$ cat config.mk
export PLATFORM = asap7
export DESIGN_NAME = bitserial_mac_seq_flat
export DESIGN_NICKNAME = d
export VERILOG_FILES = /design/src/rtl/bitserial_mac_seq_if.sv /design/src/rtl/bitserial_mac_seq.sv /design/src/flat_wrapper.sv
export SDC_FILE = /design/constraint.sdc
export NUM_CORES = 1
export LEC_CHECK = 0
export BUFFER_PORTS_ARGS = -buffer_cell BUFx2_ASAP7_75t_R
export CAP_MARGIN = 30
export CELL_PAD_IN_SITES_DETAIL_PLACEMENT = 2
export CELL_PAD_IN_SITES_GLOBAL_PLACEMENT = 2
export CORE_MARGIN = 2
export CORE_UTILIZATION = 35
export CORNER = BC
export DETAILED_ROUTE_END_ITERATION = 10
export GPL_TIMING_DRIVEN = 0
export PLACE_DENSITY = 0.83
export SLEW_MARGIN = 20
export SYNTH_ARGS = -nofsm -noshare
export SYNTH_HDL_FRONTEND = slang
export SYNTH_SLANG_ARGS = --single-unit
$ cat constraint.sdc
# times in ps, capacitances in fF
create_clock -name clk -period 700 [get_ports clk]
set_clock_uncertainty 15 [all_clocks]
set_input_delay 140 -clock clk [delete_from_list [all_inputs] [get_ports clk]]
set_output_delay 140 -clock clk [all_outputs]
set_load 2 [all_outputs]
$ cat src/rtl/bitserial_mac_seq_if.sv
// Handshake and multiplier-side signal bundle for bitserial_mac_seq.
// slave: the sequencer; master: scheduler, consumer and Mult_v2 around it.
interface bitserial_mac_seq_if #(
    parameter int WEIGHT_W = 16,
    parameter int DATA_W   = 16,
    parameter int ACC_W    = 24
);
    logic                in_valid;
    logic                in_ready;
    logic [DATA_W-1:0]   in_neuron;
    logic [WEIGHT_W-1:0] in_weight;
    logic                in_last;
    logic                mult_enable;
    logic [DATA_W-1:0]   mult_neuron;
    logic                mult_weight_bit;
    logic [DATA_W-1:0]   mult_out;
    logic                out_valid;
    logic                out_ready;
    logic [ACC_W-1:0]    out_sum;
    logic                out_ovf;

    modport slave (
        input  in_valid, in_neuron, in_weight, in_last, mult_out, out_ready,
        output in_ready, mult_enable, mult_neuron, mult_weight_bit, out_valid, out_sum, out_ovf
    );

    modport master (
        output in_valid, in_neuron, in_weight, in_last, mult_out, out_ready,
        input  in_ready, mult_enable, mult_neuron, mult_weight_bit, out_valid, out_sum, out_ovf
    );
endinterface

$ cat src/rtl/bitserial_mac_seq.sv
// Bit-serial MAC sequencer: shifts weights LSB-first into Mult_v2 and accumulates per neuron.
// Build option SEQ_SAT_EN: saturating accumulator with sticky out_ovf (otherwise wraps, out_ovf=0).
//
// state   | meaning
// S_IDLE  | in_ready high, waiting for a term
// S_SHIFT | one weight bit per clock into Mult_v2
// S_WAIT  | MULT_LAT cycles for the product to settle
// S_ACCUM | add product to acc; enable drops at exit to clear Mult_v2
// S_DONE  | out_sum presented until out_ready
module bitserial_mac_seq #(
    parameter int WEIGHT_W = 16,
    parameter int DATA_W   = 16,
    parameter int MULT_LAT = 1,
    parameter int ACC_W    = 24
) (
    input  logic               clk,
    input  logic               reset,
    bitserial_mac_seq_if.slave bus
);
    localparam int BCW = (WEIGHT_W > 1) ? $clog2(WEIGHT_W) : 1;
    localparam int LCW = (MULT_LAT > 1) ? $clog2(MULT_LAT) : 1;

    typedef enum logic [2:0] {S_IDLE, S_SHIFT, S_WAIT, S_ACCUM, S_DONE} state_t;

    state_t              r_state;
    logic [BCW-1:0]      r_bit_cnt;
    logic [LCW-1:0]      r_lat_cnt;
    logic [WEIGHT_W-1:0] r_weight;
    logic                r_last;
    logic [ACC_W-1:0]    r_acc;
    logic                r_in_ready;
    logic                r_mult_enable;
    logic [DATA_W-1:0]   r_mult_neuron;
    logic                r_mult_weight_bit;
    logic                r_out_valid;
    logic [ACC_W-1:0]    r_out_sum;
    logic [ACC_W-1:0]    w_acc_next;

`ifdef SEQ_SAT_EN
    logic                r_ovf;
    logic [ACC_W:0]      w_sum;
    logic                w_sat;

    // One guard bit: a sign mismatch between the top two bits means the add left the ACC_W range.
    assign w_sum      = (ACC_W+1)'($signed(r_acc)) + (ACC_W+1)'($signed(bus.mult_out));
    assign w_sat      = w_sum[ACC_W] ^ w_sum[ACC_W-1];
    assign w_acc_next = !w_sat ? w_sum[ACC_W-1:0]
                      : (w_sum[ACC_W] ? {1'b1, {(ACC_W-1){1'b0}}} : {1'b0, {(ACC_W-1){1'b1}}});
    assign bus.out_ovf = r_ovf;
`else
    assign w_acc_next  = r_acc + ACC_W'($signed(bus.mult_out));
    assign bus.out_ovf = 1'b0;
`endif

    always_ff @(posedge clk or negedge reset) begin
        if (!reset) begin
            r_state           <= S_IDLE;
            r_bit_cnt         <= '0;
            r_lat_cnt         <= '0;
            r_weight          <= '0;
            r_last            <= 1'b0;
            r_acc             <= '0;
            r_in_ready        <= 1'b1;
            r_mult_enable     <= 1'b0;
            r_mult_neuron     <= '0;
            r_mult_weight_bit <= 1'b0;
            r_out_valid       <= 1'b0;
            r_out_sum         <= '0;
`ifdef SEQ_SAT_EN
            r_ovf             <= 1'b0;
`endif
        end else begin
            case (r_state)
                S_IDLE: begin
                    if (bus.in_valid) begin
                        r_mult_neuron     <= bus.in_neuron;
                        r_mult_weight_bit <= bus.in_weight[0];
                        r_weight          <= bus.in_weight >> 1;
                        r_last            <= bus.in_last;
                        r_bit_cnt         <= '0;
                        r_mult_enable     <= 1'b1;
                        r_in_ready        <= 1'b0;
                        r_state           <= S_SHIFT;
                    end
                end
                S_SHIFT: begin
                    r_bit_cnt <= r_bit_cnt + 1'b1;
                    if (r_bit_cnt == BCW'(WEIGHT_W - 1)) begin
                        r_mult_weight_bit <= 1'b0;
                        if (MULT_LAT == 0) begin
                            r_state <= S_ACCUM;
                        end else begin
                            r_lat_cnt <= LCW'(MULT_LAT - 1);
                            r_state   <= S_WAIT;
                        end
                    end else begin
                        r_mult_weight_bit <= r_weight[0];
                        r_weight          <= r_weight >> 1;
                    end
                end
                S_WAIT: begin
                    if (r_lat_cnt == '0) begin
                        r_state <= S_ACCUM;
                    end else begin
                        r_lat_cnt <= r_lat_cnt - 1'b1;
                    end
                end
                S_ACCUM: begin
                    r_acc         <= w_acc_next;
                    r_mult_enable <= 1'b0;
`ifdef SEQ_SAT_EN
                    if (w_sat) begin
                        r_ovf <= 1'b1;
                    end
`endif
                    if (r_last) begin
                        r_out_valid <= 1'b1;
                        r_out_sum   <= w_acc_next;
                        r_state     <= S_DONE;
                    end else begin
                        r_in_ready <= 1'b1;
                        r_state    <= S_IDLE;
                    end
                end
                S_DONE: begin
                    if (bus.out_ready) begin
                        r_acc       <= '0;
                        r_out_valid <= 1'b0;
                        r_out_sum   <= '0;
                        r_in_ready  <= 1'b1;
                        r_state     <= S_IDLE;
`ifdef SEQ_SAT_EN
                        r_ovf       <= 1'b0;
`endif
                    end
                end
                default: r_state <= S_IDLE;
            endcase
        end
    end

    assign bus.in_ready        = r_in_ready;
    assign bus.mult_enable     = r_mult_enable;
    assign bus.mult_neuron     = r_mult_neuron;
    assign bus.mult_weight_bit = r_mult_weight_bit;
    assign bus.out_valid       = r_out_valid;
    assign bus.out_sum         = r_out_sum;
endmodule

$ cat src/flat_wrapper.sv
// flat-port wrapper written by rule: the top's interface ports become plain ports
module bitserial_mac_seq_flat 
#(
    parameter int WEIGHT_W = 16,
    parameter int DATA_W   = 16,
    parameter int MULT_LAT = 1,
    parameter int ACC_W    = 24
)
  (clk, reset, bus_in_valid, bus_in_neuron, bus_in_weight, bus_in_last, bus_mult_out, bus_out_ready, bus_in_ready, bus_mult_enable, bus_mult_neuron, bus_mult_weight_bit, bus_out_valid, bus_out_sum, bus_out_ovf);
  bitserial_mac_seq_if #(.WEIGHT_W(WEIGHT_W), .DATA_W(DATA_W), .ACC_W(ACC_W)) bus_i ();
  input  logic clk;
  input  logic reset;
  input wire logic [$bits(bus_i.in_valid)-1:0] bus_in_valid;
  input wire logic [$bits(bus_i.in_neuron)-1:0] bus_in_neuron;
  input wire logic [$bits(bus_i.in_weight)-1:0] bus_in_weight;
  input wire logic [$bits(bus_i.in_last)-1:0] bus_in_last;
  input wire logic [$bits(bus_i.mult_out)-1:0] bus_mult_out;
  input wire logic [$bits(bus_i.out_ready)-1:0] bus_out_ready;
  output wire logic [$bits(bus_i.in_ready)-1:0] bus_in_ready;
  output wire logic [$bits(bus_i.mult_enable)-1:0] bus_mult_enable;
  output wire logic [$bits(bus_i.mult_neuron)-1:0] bus_mult_neuron;
  output wire logic [$bits(bus_i.mult_weight_bit)-1:0] bus_mult_weight_bit;
  output wire logic [$bits(bus_i.out_valid)-1:0] bus_out_valid;
  output wire logic [$bits(bus_i.out_sum)-1:0] bus_out_sum;
  output wire logic [$bits(bus_i.out_ovf)-1:0] bus_out_ovf;
  assign bus_i.in_valid = bus_in_valid;
  assign bus_i.in_neuron = bus_in_neuron;
  assign bus_i.in_weight = bus_in_weight;
  assign bus_i.in_last = bus_in_last;
  assign bus_i.mult_out = bus_mult_out;
  assign bus_i.out_ready = bus_out_ready;
  assign bus_in_ready = bus_i.in_ready;
  assign bus_mult_enable = bus_i.mult_enable;
  assign bus_mult_neuron = bus_i.mult_neuron;
  assign bus_mult_weight_bit = bus_i.mult_weight_bit;
  assign bus_out_valid = bus_i.out_valid;
  assign bus_out_sum = bus_i.out_sum;
  assign bus_out_ovf = bus_i.out_ovf;
  bitserial_mac_seq #(.WEIGHT_W(WEIGHT_W), .DATA_W(DATA_W), .MULT_LAT(MULT_LAT), .ACC_W(ACC_W)) u_core (.clk(clk), .reset(reset), .bus(bus_i));
endmodule
==> flow_metrics.env, run 1 <==
export IMPL_status="finished, final reports clean"
export IMPL_vdd_ir_drop_max_v=0.00267
export IMPL_slew_limit_headroom_pct=74.8
export IMPL_worstMarginPinSlew_ps=80.7
export IMPL_synth_cells=631
export IMPL_routed_via_count=6506
export IMPL_design_die_area_sq_um=389
export IMPL_post_synth_fa_ha_maj_area_fraction_pct=1.30
export IMPL_leakagePower_nw=53.5
export IMPL_synth_lib_cells_used_distinct=41
export IMPL_synth_flop_cell="DFFASRHQNx1"
export IMPL_grtUsageTotal_pct=6.92
export IMPL_switching_power_mw=0.498
export IMPL_worstSkewPairLatency_ps=51
export IMPL_totalNegativeSetupSlack_ps=0
export IMPL_setup_viol=0
export IMPL_netSwitchingFraction_pct=40.9
export IMPL_regArea_sq_um=34.5
export IMPL_critical_path_source_type="input pin"
export IMPL_synth_cell_area_sq_um=86.6
export IMPL_io_pin_count=98
export IMPL_setup_worst_path_class="in -> reg"
export IMPL_critPathMaxFanout=6
export IMPL_drt_drc_violations_left=0
export IMPL_cellInternalPower_mw=0.721
export IMPL_cts_buffers=9
export IMPL_clock_power_share_pct=10.6
export IMPL_post_dp_hpwl_um=1780
export IMPL_drive_gt1_share_pct=34.7
export IMPL_synth_seq_area_share_pct=39.8
export IMPL_cts_max_level=3
export IMPL_final_antenna_net_count=0
export IMPL_num_nets_final=882
export IMPL_max_slew_violation_count=0
export IMPL_timing_final_ws_setup_ps=330
export IMPL_multi_input_combinational_cell_area_sq_um=45.6
export IMPL_hold_violations=0
export IMPL_wire_length_of_the_first_global_routing_pass_um=3440
export IMPL_cts_num_sinks=91
export IMPL_post_route_min_period_ps=370
export IMPL_wl_per_cell_um=2.35
export IMPL_maxCapViolations=0
export IMPL_worstHoldPathCells=1
export IMPL_power_per_cell_area_nw_per_um2=11700
export IMPL_maximum_number_of_pins_on_one_net_before_global_route_repair=33
export IMPL_grt_setup_unrepaired="false"
export IMPL_number_of_global_route_vias_before_repair=6351
export IMPL_grt_ovfl_total=0
export IMPL_tritoncts="built"
export IMPL_critical_path_endpoint_type="flop"
export IMPL_ff2ff_path_depth=12
export IMPL_die_h_um=19.7
export IMPL_placement_setup_worst_slack_ps=277
export IMPL_cts_hold_buf=0
export IMPL_gpl_final_weighted_congestion=0.569
export IMPL_yosys_area_share_xor_xnor_pct=9.75
export IMPL_synth_compound_area_share_pct=24.9
export IMPL_hp_class="reg -> reg"
export IMPL_arrival_ps=402
export IMPL_antenna_cells=0
export IMPL_simple_gate_portion_of_the_synthesized_area_pct=16.7
export IMPL_cts_clk_slew_worst_paths_ps=22
export IMPL_flow_area_growth_from_synthesis_pct=19.8
export IMPL_detail_route_vias_per_cell=6.87
export IMPL_coreArea_sq_um=241
export IMPL_asyncSetResetFlopFracSynth_pct=100
export IMPL_port_buffers=94
export IMPL_number_of_synthesized_register_bits=91
export IMPL_cts_root_buf="BUFx4"
export IMPL_cts_resized=0
export IMPL_worst_endpoint_required_ps=732
export IMPL_wirelength_um=2220
export IMPL_sequential_cell_fraction_of_total_power_pct=30.9
export IMPL_p_comb_share_pct=58.5
export IMPL_drt_pass1_iterations=4
export IMPL_post_cts_repair_setup_buffers=0
export IMPL_yosys_warnings=1
export IMPL_post_route_clock_period_utilization_pct=52.9
export IMPL_ctsLongestPathBuffers=2
export IMPL_drt_iter0_drc=113
export IMPL_postSynthAreaPerCell_sq_um=0.137
export IMPL_start_util_pct=35.9
export IMPL_max_freq_mhz=2700
export IMPL_final_fill_count=1559
export IMPL_dominant_combinational_cell_family_by_area_after_synthesis="compound AO/OA/AOI/OAI gates"
export IMPL_floorplan_rows=57
export IMPL_dieWidth_um=19.7
export IMPL_final_core_utilization_pct=43.1
## through the flow
stage	hold WS [ps]	power [mW]	cells	area (sq um)
after floorplan	21.9	0.963	721	90.5
after global placement	23.1	1.09	929	101
after detailed placement	23.5	1.10	931	101
after CTS	23.9	1.23	947	104
after global routing	25.2	1.27	947	104
final	23.7	1.22	947	104
## flip-flops by register name (all words and copies together) (netlist names)
signal                      flops
u_core.r_acc                   24
u_core.bus.in_ready             1
u_core.r_bit_cnt                4
u_core.bus.mult_weight_bit      1
u_core.bus.out_sum             24
u_core.bus.out_valid            1
u_core.bus.mult_neuron         16
u_core.bus.mult_enable          1
u_core.r_state                  3
u_core.r_weight                15
u_core.r_last                   1
## area by class of cell
class                      count  share of cell area [%]
multi-input combinational    416                    44.0
sequential                    91                    33.2
timing repair buffer          96                    7.23
tie                           92                    3.88
inverter                      88                    3.74
tap                          114                    3.20
buffer                        34                    2.43
clock inverter                 6                    1.22
clock buffer                  10                    1.11
## critical path, cell delays in order
cell and delay [ps]:
BUFx2 16, AND2x2 18, FAx1 21, INVx1 12, MAJx2 23, MAJx2 24
AO21x2 23, AO21x2 26, OR4x1 27, AND5x1 26, XNOR2x1 19, AO32x1 24
## cells by family (layout without fill, tap and decap cells)
logic type      count (synthesis)  after routing
buf+inv                       122            234
flops                          91             91
compound gates                196            196
other cells                     2             92
xor+xnor                       52             52
fa+ha+maj                       8              8
simple gates                  160            160
## cells in the final DEF (no fill, tap or decap), types with 3 or more instances in the layout
master,count
DFFASRHQNx1,91
NAND2x1,27
AO22x1,9
OR2x2,9
BUFx4,9
NOR2x1,26
XNOR2x2,30
OR3x1,12
AND4x1,6
AND3x1,37
OAI21x1,23
OR4x1,5
INVx1,86
AO21x2,3
BUFx2,126
OA211x2,21
AOI21x1,21
TIEHIx1,91
AO31x2,3
MAJx2,7
AND2x2,31
AO21x1,71
XNOR2x1,7
XOR2x2,15
AO32x1,15
OA21x2,17
## worst paths after layout
kind / to / start / slack, ps
worst min-delay path: u_core.r_weight[2] / u_core.r_weight[2] / 24
max in group asynchronous: u_core.r_acc[13] / reset / 510
min in group asynchronous: u_core.r_weight[7] / reset / 76
worst max-delay path: u_core.bus.out_sum[22] / bus_mult_out[0] / 330
worst min register to register: u_core.r_weight[2] / u_core.r_weight[2] / 24
worst max register to register: u_core.bus.out_sum[22] / u_core.r_acc[0] / 370
## cells in the mapped netlist (3+ instances only)
cell type | number | share of area [%]
AND4x1 | 6 | 0.71
OR3x1 | 12 | 1.2
OR4x1 | 5 | 0.59
AOI21x1 | 21 | 2.8
OA21x2 | 17 | 2.0
AO22x1 | 9 | 1.4
BUFx2 | 33 | 2.8
OAI21x1 | 23 | 3.1
NAND2x1 | 27 | 2.7
DFFASRHQNx1 | 91 | 40
AO21x1 | 71 | 7.2
AND3x1 | 37 | 3.7
INVx1 | 86 | 4.3
AND2x2 | 31 | 3.1
MAJx2 | 7 | 1.1
AO21x2 | 3 | 0.35
XNOR2x2 | 30 | 5.6
XOR2x2 | 15 | 2.8
AO31x2 | 3 | 0.81
OR2x2 | 9 | 0.91
OA211x2 | 21 | 2.8
AO32x1 | 15 | 2.0
XNOR2x1 | 7 | 1.4
NOR2x1 | 26 | 2.6
## routing by layer
| metal | vias to the layer above | routed length, um | track usage, % |
|---|---|---|---|
| M1 | 2436 | - | - |
| M2 | 3742 | 905 | 15.6 |
| M3 | 275 | 1080 | 14.1 |
| M4 | 53 | 167 | 2.01 |
| M5 | 0 | 72 | 2.01 |
| M6 | 0 | 0 | 0 |
| M7 | - | 0 | 0 |
## power groups by stage
stage	Combinational [mW]	Sequential [mW]	Clock, mW
2_1_floorplan	0.588	0.375	0
3_3_place_gp	0.710	0.382	0
3_5_place_dp	0.718	0.383	0
4_1_cts	0.720	0.377	0.132
5_1_grt	0.748	0.383	0.139
6_report	0.713	0.376	0.130
(Power assumes the default switching activity.)
==> inputs of run 2 (changes only) <==
- PLACE_DENSITY: 0.83 -> 0.86
- clock period: 700 -> 340 ps (I/O delays scaled with it)
==> run 2 against run 1 <==
- sequential cell count unchanged
- critical path depth unchanged
- critical path type is now reg -> reg
- largest cell class unchanged
- core utilization decreased by 0.079 points
- critical endpoint unchanged
- power increased by 100%
- clock-buffer cell count unchanged
==> flow_metrics.env, run 2 (synthesis results as in run 1) <==
export IMPL_status="finished, final reports clean"
export IMPL_wirelength_um=2260
export IMPL_cts_buffers=9
export IMPL_coreArea_sq_um=241
export IMPL_io_pin_count=98
export IMPL_max_slew_violation_count=0
export IMPL_gpl_final_weighted_congestion=0.570
export IMPL_ff2ff_path_depth=12
export IMPL_timing_final_ws_setup_ps=8.84
export IMPL_placedInstanceArea_sq_um=101
export IMPL_final_fill_count=1573
export IMPL_maxCapViolations=0
export IMPL_cts_resized=0
export IMPL_setup_viol=0
export IMPL_setup_worst_path_class="reg -> reg"
export IMPL_start_util_pct=35.9
export IMPL_worstSkewPairLatency_ps=52
export IMPL_port_buffers=94
export IMPL_critical_path_endpoint_type="flop"
export IMPL_wire_length_of_the_first_global_routing_pass_um=3470
export IMPL_worstSetupStartpoint="u_core.r_acc[0]"
export IMPL_number_of_global_route_vias_before_repair=6310
export IMPL_final_design_area_no_fill_sq_um=104
export IMPL_wl_per_cell_um=2.38
export IMPL_hp_class="in -> async"
export IMPL_cp_top_family="simple AND/OR/NAND/NOR gates"
export IMPL_post_route_clock_period_utilization_pct=97.4
export IMPL_crit_path_max_incr_delay_ps=51
export IMPL_cts_root_buf="BUFx4"
export IMPL_hold_violations=0
export IMPL_critical_path_source_type="flop"
export IMPL_cp_cell_sequence="INVx1, AND2x2, FAx1, INVx1, MAJx2, MAJx2, AO21x2, AO21x2, OR4x1, AND5x1, XNOR2x1, AO32x1"
export IMPL_leakagePower_nw=53.5
export IMPL_drt_pass1_iterations=3
export IMPL_post_route_min_period_ps=331
export IMPL_tritoncts="built"
export IMPL_path_depth=12
export IMPL_report_power_total_mw=2.50
export IMPL_cts_num_sinks=91
export IMPL_cts_clk_slew_worst_paths_ps=23
export IMPL_worstMarginPinSlew_ps=82.7
export IMPL_dieWidth_um=19.7
export IMPL_max_freq_mhz=3020
export IMPL_drt_iter0_drc=174
export IMPL_final_antenna_net_count=0
export IMPL_grt_ovfl_total=0
export IMPL_timing_rr_start="u_core.r_acc[0]"
export IMPL_num_nets_final=884
export IMPL_drive_gt1_share_pct=34.9
export IMPL_critPathMaxFanout=6
export IMPL_crit_buf_inv=2
export IMPL_grtUsageTotal_pct=6.99
export IMPL_layout_common_cells="BUFx2 (127), DFFASRHQNx1 (91), TIEHIx1 (91), INVx1 (86), AO21x1 (71)"
export IMPL_slew_limit_headroom_pct=74.2
export IMPL_slowest_stage="DFFASRHQNx1"
export IMPL_ctsLongestPathBuffers=2
export IMPL_mostFrequentLayoutCell="BUFx2"
export IMPL_flow_area_growth_from_synthesis_pct=19.6
export IMPL_final_core_utilization_pct=43.0
export IMPL_worst_endpoint_required_ps=372
export IMPL_grt_setup_unrepaired="false"
export IMPL_post_dp_hpwl_um=1780
export IMPL_die_h_um=19.7
export IMPL_placement_setup_worst_slack_ps=-11.8
export IMPL_power_per_cell_area_nw_per_um2=24100
export IMPL_design_die_area_sq_um=389
export IMPL_floorplan_rows=57
export IMPL_drt_drc_violations_left=0
export IMPL_routed_via_count=6564
export IMPL_vdd_ir_drop_max_v=0.00586
export IMPL_cts_max_level=3
export IMPL_arrival_ps=363
export IMPL_maximum_number_of_pins_on_one_net_before_global_route_repair=46
export IMPL_antenna_cells=0
export IMPL_detail_route_vias_per_cell=6.92
==> run 2: cell count changes in the layout (fill, tap and decap cells not counted) <==
cell / before / now
BUFx8: 0 / 1
BUFx2: 126 / 127
INVx4: 0 / 1
INVx5: 2 / 1
CKINVDCx6p67: 1 / 0
BUFx12: 1 / 0
INVx3: 1 / 2
BUFx3: 1 / 2
==> run 2: path summary, 6_finish.rpt <==
check                                         endpoint  slack (ps)
worst max-delay path            u_core.bus.out_sum[22]           9
worst min-delay path                u_core.r_weight[7]           4
worst max register to register  u_core.bus.out_sum[22]           9
worst min register to register      u_core.r_weight[6]          24
max in group asynchronous          u_core.bus.in_ready         239
min in group clk                     u_core.r_state[2]          10
==> run 2: metal layers <==
metal	global-route usage, %	routed length [um]
M6	0	0
M2	16.1	939
M5	1.95	85
M4	1.76	139
M3	14.2	1100
M7	0	0
==> run 2: layout make-up <==
type	instances	area [sq um]	area share (%)
clock buffers	10	1.09	1.06
tie cells	92	4.02	3.88
inverters	88	3.88	3.74
repair buffers	98	7.67	7.40
clock inverters	6	0.977	0.943
plain buffers	34	2.52	2.43
flip-flops and latches	91	34.5	33.3
well taps	114	3.32	3.21
multi-input cells	416	45.6	44.0
==> run 2: worst reg2reg max path, delay by kind of cell, from the launching register on <==
family | cells | stage delay [ps]
adders and majority gates | 3 | 67
DFF | 1 | 51
xor gates and xnor gates | 1 | 19
AOI/OAI and AO/OA | 3 | 74
and+or+nand+nor | 3 | 75
buffers and inverters | 2 | 26
==> run 2: power breakdown <==
group          switching (mW)  internal, mW
Sequential              0.140         0.636
Clock                   0.163        0.0902
Combinational           0.719         0.750
Total                    1.02          1.48
==> run 2: repair_timing <==
action                                  in CTS  in global routing
setup buffers                                0                  1
hold buffers                                 1                  0
endpoints found under the hold margin        1                  0
endpoints found under the setup margin       0                  2
==> run 2: per-stage QoR <==
stage	cells	TNS, ps	hold WS (ps)
detailed placement	931	-41.9	23.6
finish	949	0	3.81
CTS	948	0	1.97
global placement	929	-39.4	23.2
floorplan	721	0	21.9
global route	949	0	0.841
==> inputs of run 3 (changes only) <==
- clock period: 340 -> 268 ps (I/O delays scaled with it)
==> run 3 against run 2 <==
- the run now ends with setup timing unresolved
- core utilization increased by 2.0 points
- register-to-register slack worse by 43 ps
- non-clock buffer count grew 50
- first-iteration DRC count shrank 9.2%
- sequential cell count is the same
- combinational power rose by 38%
- wire length up 5.3%
- clock power is 30% higher
- critical path type unchanged
- critical endpoint unchanged
==> flow_metrics.env, run 3 (synthesis results as in run 1) <==
export IMPL_status="finished, violations left"
export IMPL_failed_checks="setup timing"
export IMPL_detail_route_vias_per_cell=6.89
export IMPL_tritoncts="built"
export IMPL_final_antenna_net_count=0
export IMPL_worstMarginPinSlew_ps=71.9
export IMPL_max_freq_mhz=3310
export IMPL_clock_power_share_pct=9.9
export IMPL_post_route_clock_period_utilization_pct=113
export IMPL_critPathMaxFanout=5
export IMPL_worst_endpoint_required_ps=290
export IMPL_leakagePower_nw=58.2
export IMPL_drt_drc_violations_left=0
export IMPL_dieWidth_um=19.7
export IMPL_start_util_pct=35.9
export IMPL_timing_reg2reg_setup_slack_ps=-34
export IMPL_vdd_ir_drop_max_v=0.00815
export IMPL_sequential_cell_fraction_of_total_power_pct=29.2
export IMPL_wirelength_um=2380
export IMPL_cts_root_buf="BUFx4"
export IMPL_final_fill_count=1569
export IMPL_hp_class="in -> reg"
export IMPL_arrival_ps=324
export IMPL_worstSkewPairLatency_ps=52
export IMPL_crit_end="u_core.bus.out_sum[22]"
export IMPL_num_nets_final=934
export IMPL_wl_per_cell_um=2.39
export IMPL_coreArea_sq_um=241
export IMPL_wire_length_of_the_first_global_routing_pass_um=3630
export IMPL_antenna_cells=0
export IMPL_power_per_cell_area_nw_per_um2=30800
export IMPL_timing_final_ws_setup_ps=-34.4
export IMPL_cts_clk_slew_worst_paths_ps=23
export IMPL_ff2ff_path_depth=12
export IMPL_number_of_global_route_vias_before_repair=6544
export IMPL_critical_path_endpoint_type="flop"
export IMPL_io_pin_count=98
export IMPL_slew_limit_headroom_pct=77.5
export IMPL_drt_iter0_drc=158
export IMPL_hold_ws_ps=9.42
export IMPL_layout_common_cells="BUFx2 (147), DFFASRHQNx1 (91), TIEHIx1 (91), INVx1 (85), AO21x1 (66)"
export IMPL_netSwitchingFraction_pct=40.1
export IMPL_port_buffers=94
export IMPL_cts_num_sinks=91
export IMPL_timing_rr_start="u_core.r_acc[0]"
export IMPL_worstReg2RegEnd="u_core.bus.out_sum[22]"
export IMPL_gpl_final_weighted_congestion=0.571
export IMPL_die_h_um=19.7
export IMPL_setup_worst_path_class="reg -> reg"
export IMPL_grtUsageTotal_pct=7.26
export IMPL_post_dp_hpwl_um=1790
export IMPL_drt_pass1_iterations=4
export IMPL_cts_max_level=3
export IMPL_cellInternalPower_mw=2.00
export IMPL_grt_setup_unrepaired="true"
export IMPL_ctsLongestPathBuffers=2
export IMPL_report_power_total_mw=3.34
export IMPL_grt_ovfl_total=0
export IMPL_routed_via_count=6884
export IMPL_floorplan_rows=57
export IMPL_switching_power_mw=1.34
export IMPL_cts_buffers=9
export IMPL_hold_violations=0
export IMPL_mostFrequentLayoutCell="BUFx2"
export IMPL_worstSetupStartpoint="u_core.r_acc[0]"
export IMPL_critical_path_source_type="flop"
export IMPL_post_route_min_period_ps=302
export IMPL_drive_gt1_share_pct=39.8
export IMPL_max_slew_violation_count=0
export IMPL_maxCapViolations=0
export IMPL_p_comb_share_pct=60.9
export IMPL_design_die_area_sq_um=389
export IMPL_flow_area_growth_from_synthesis_pct=25.2
export IMPL_maximum_number_of_pins_on_one_net_before_global_route_repair=38
export IMPL_setup_viol=26
export IMPL_worstHoldPathCells=3
-- run 3: changes by cell type in the layout (fill, tap and decap cells not counted), moves of 2 or more --
cell	change
AO21x1	-5
AO21x2	+5
BUFx2	+20
BUFx3	+27
BUFx6f	+4
CKINVDCx5p33	-2
INVx3	-2
INVx5	+2
NAND2x1	-3
NAND2x2	+3
-- run 3: routing by layer --
metal	vias up	global-route usage [%]	wire length, um
M1	2542	-	-
M5	0	1.78	66
M4	54	1.86	190
M3	349	15.1	1170
M7	-	0	0
M2	3939	16.5	960
M6	0	0	0
-- run 3: worst min-delay path by stage --
stage                                      start  slack [ps]                          to
after floorplan                            reset          13         u_core.bus.in_ready
after global placement       u_core.r_weight[13]          23         u_core.r_weight[13]
after detailed placement  u_core.bus.out_sum[18]          23      u_core.bus.out_sum[18]
after CTS                      bus_in_neuron[15]           8  u_core.bus.mult_neuron[15]
after global routing           bus_in_neuron[15]           6  u_core.bus.mult_neuron[15]
final                          bus_in_neuron[15]           9  u_core.bus.mult_neuron[15]
-- run 3: power by group through the flow --
stage | registers [mW] | clock network [mW] | logic [mW]
2_1_floorplan | 0.979 | 0 | 1.54
3_3_place_gp | 0.998 | 0 | 1.85
3_5_place_dp | 1.00 | 0 | 1.88
4_1_cts | 0.983 | 0.338 | 1.97
5_1_grt | 0.992 | 0.351 | 2.13
6_report | 0.976 | 0.330 | 2.03
-- run 3: per-stage QoR --
step	cell area (sq um)	worst slack (ps)	util (%)	cells	TNS, ps
floorplan	90.9	-33.8	-	721	-296
global placement	101	-65.9	41.9	929	-934
detailed placement	102	-66.4	42.2	931	-976
CTS	107	-32.1	44.4	986	-328
global route	108	-40.3	45.0	999	-618
finish	108	-34.4	45.0	999	-437
-- run 3: cell type report --
class	count	area, sq um	share of cell area (%)
plain buffers	34	2.70	2.49
clock inverters	5	0.744	0.686
repair buffers	148	12.0	11.0
well taps	114	3.32	3.07
inverters	88	3.89	3.59
clock buffers	11	1.22	1.13
multi-input cells	416	46.1	42.5
tie cells	92	4.02	3.71
flip-flops and latches	91	34.5	31.8
-- run 3: what timing repair did --
item | CTS | global route
hold buffers | 22 | 0
gates resized for setup | 10 | 4
hold endpoints to repair | 39 | 0
setup buffers | 17 | 16
pin swaps | 26 | 29
setup endpoints to repair | 32 | 34
-- run 3: worst max-delay path: stages, from the launching register on --
cell,delay [ps]
DFFASRHQNx1,47
INVx1,11
AND2x2,18
FAx1,19
INVx1,11
MAJx2,21
MAJx2,21
AO21x2,20
AO21x2,25
NAND2x1,12
AND5x2,33
XNOR2x1,17
AO32x1,19
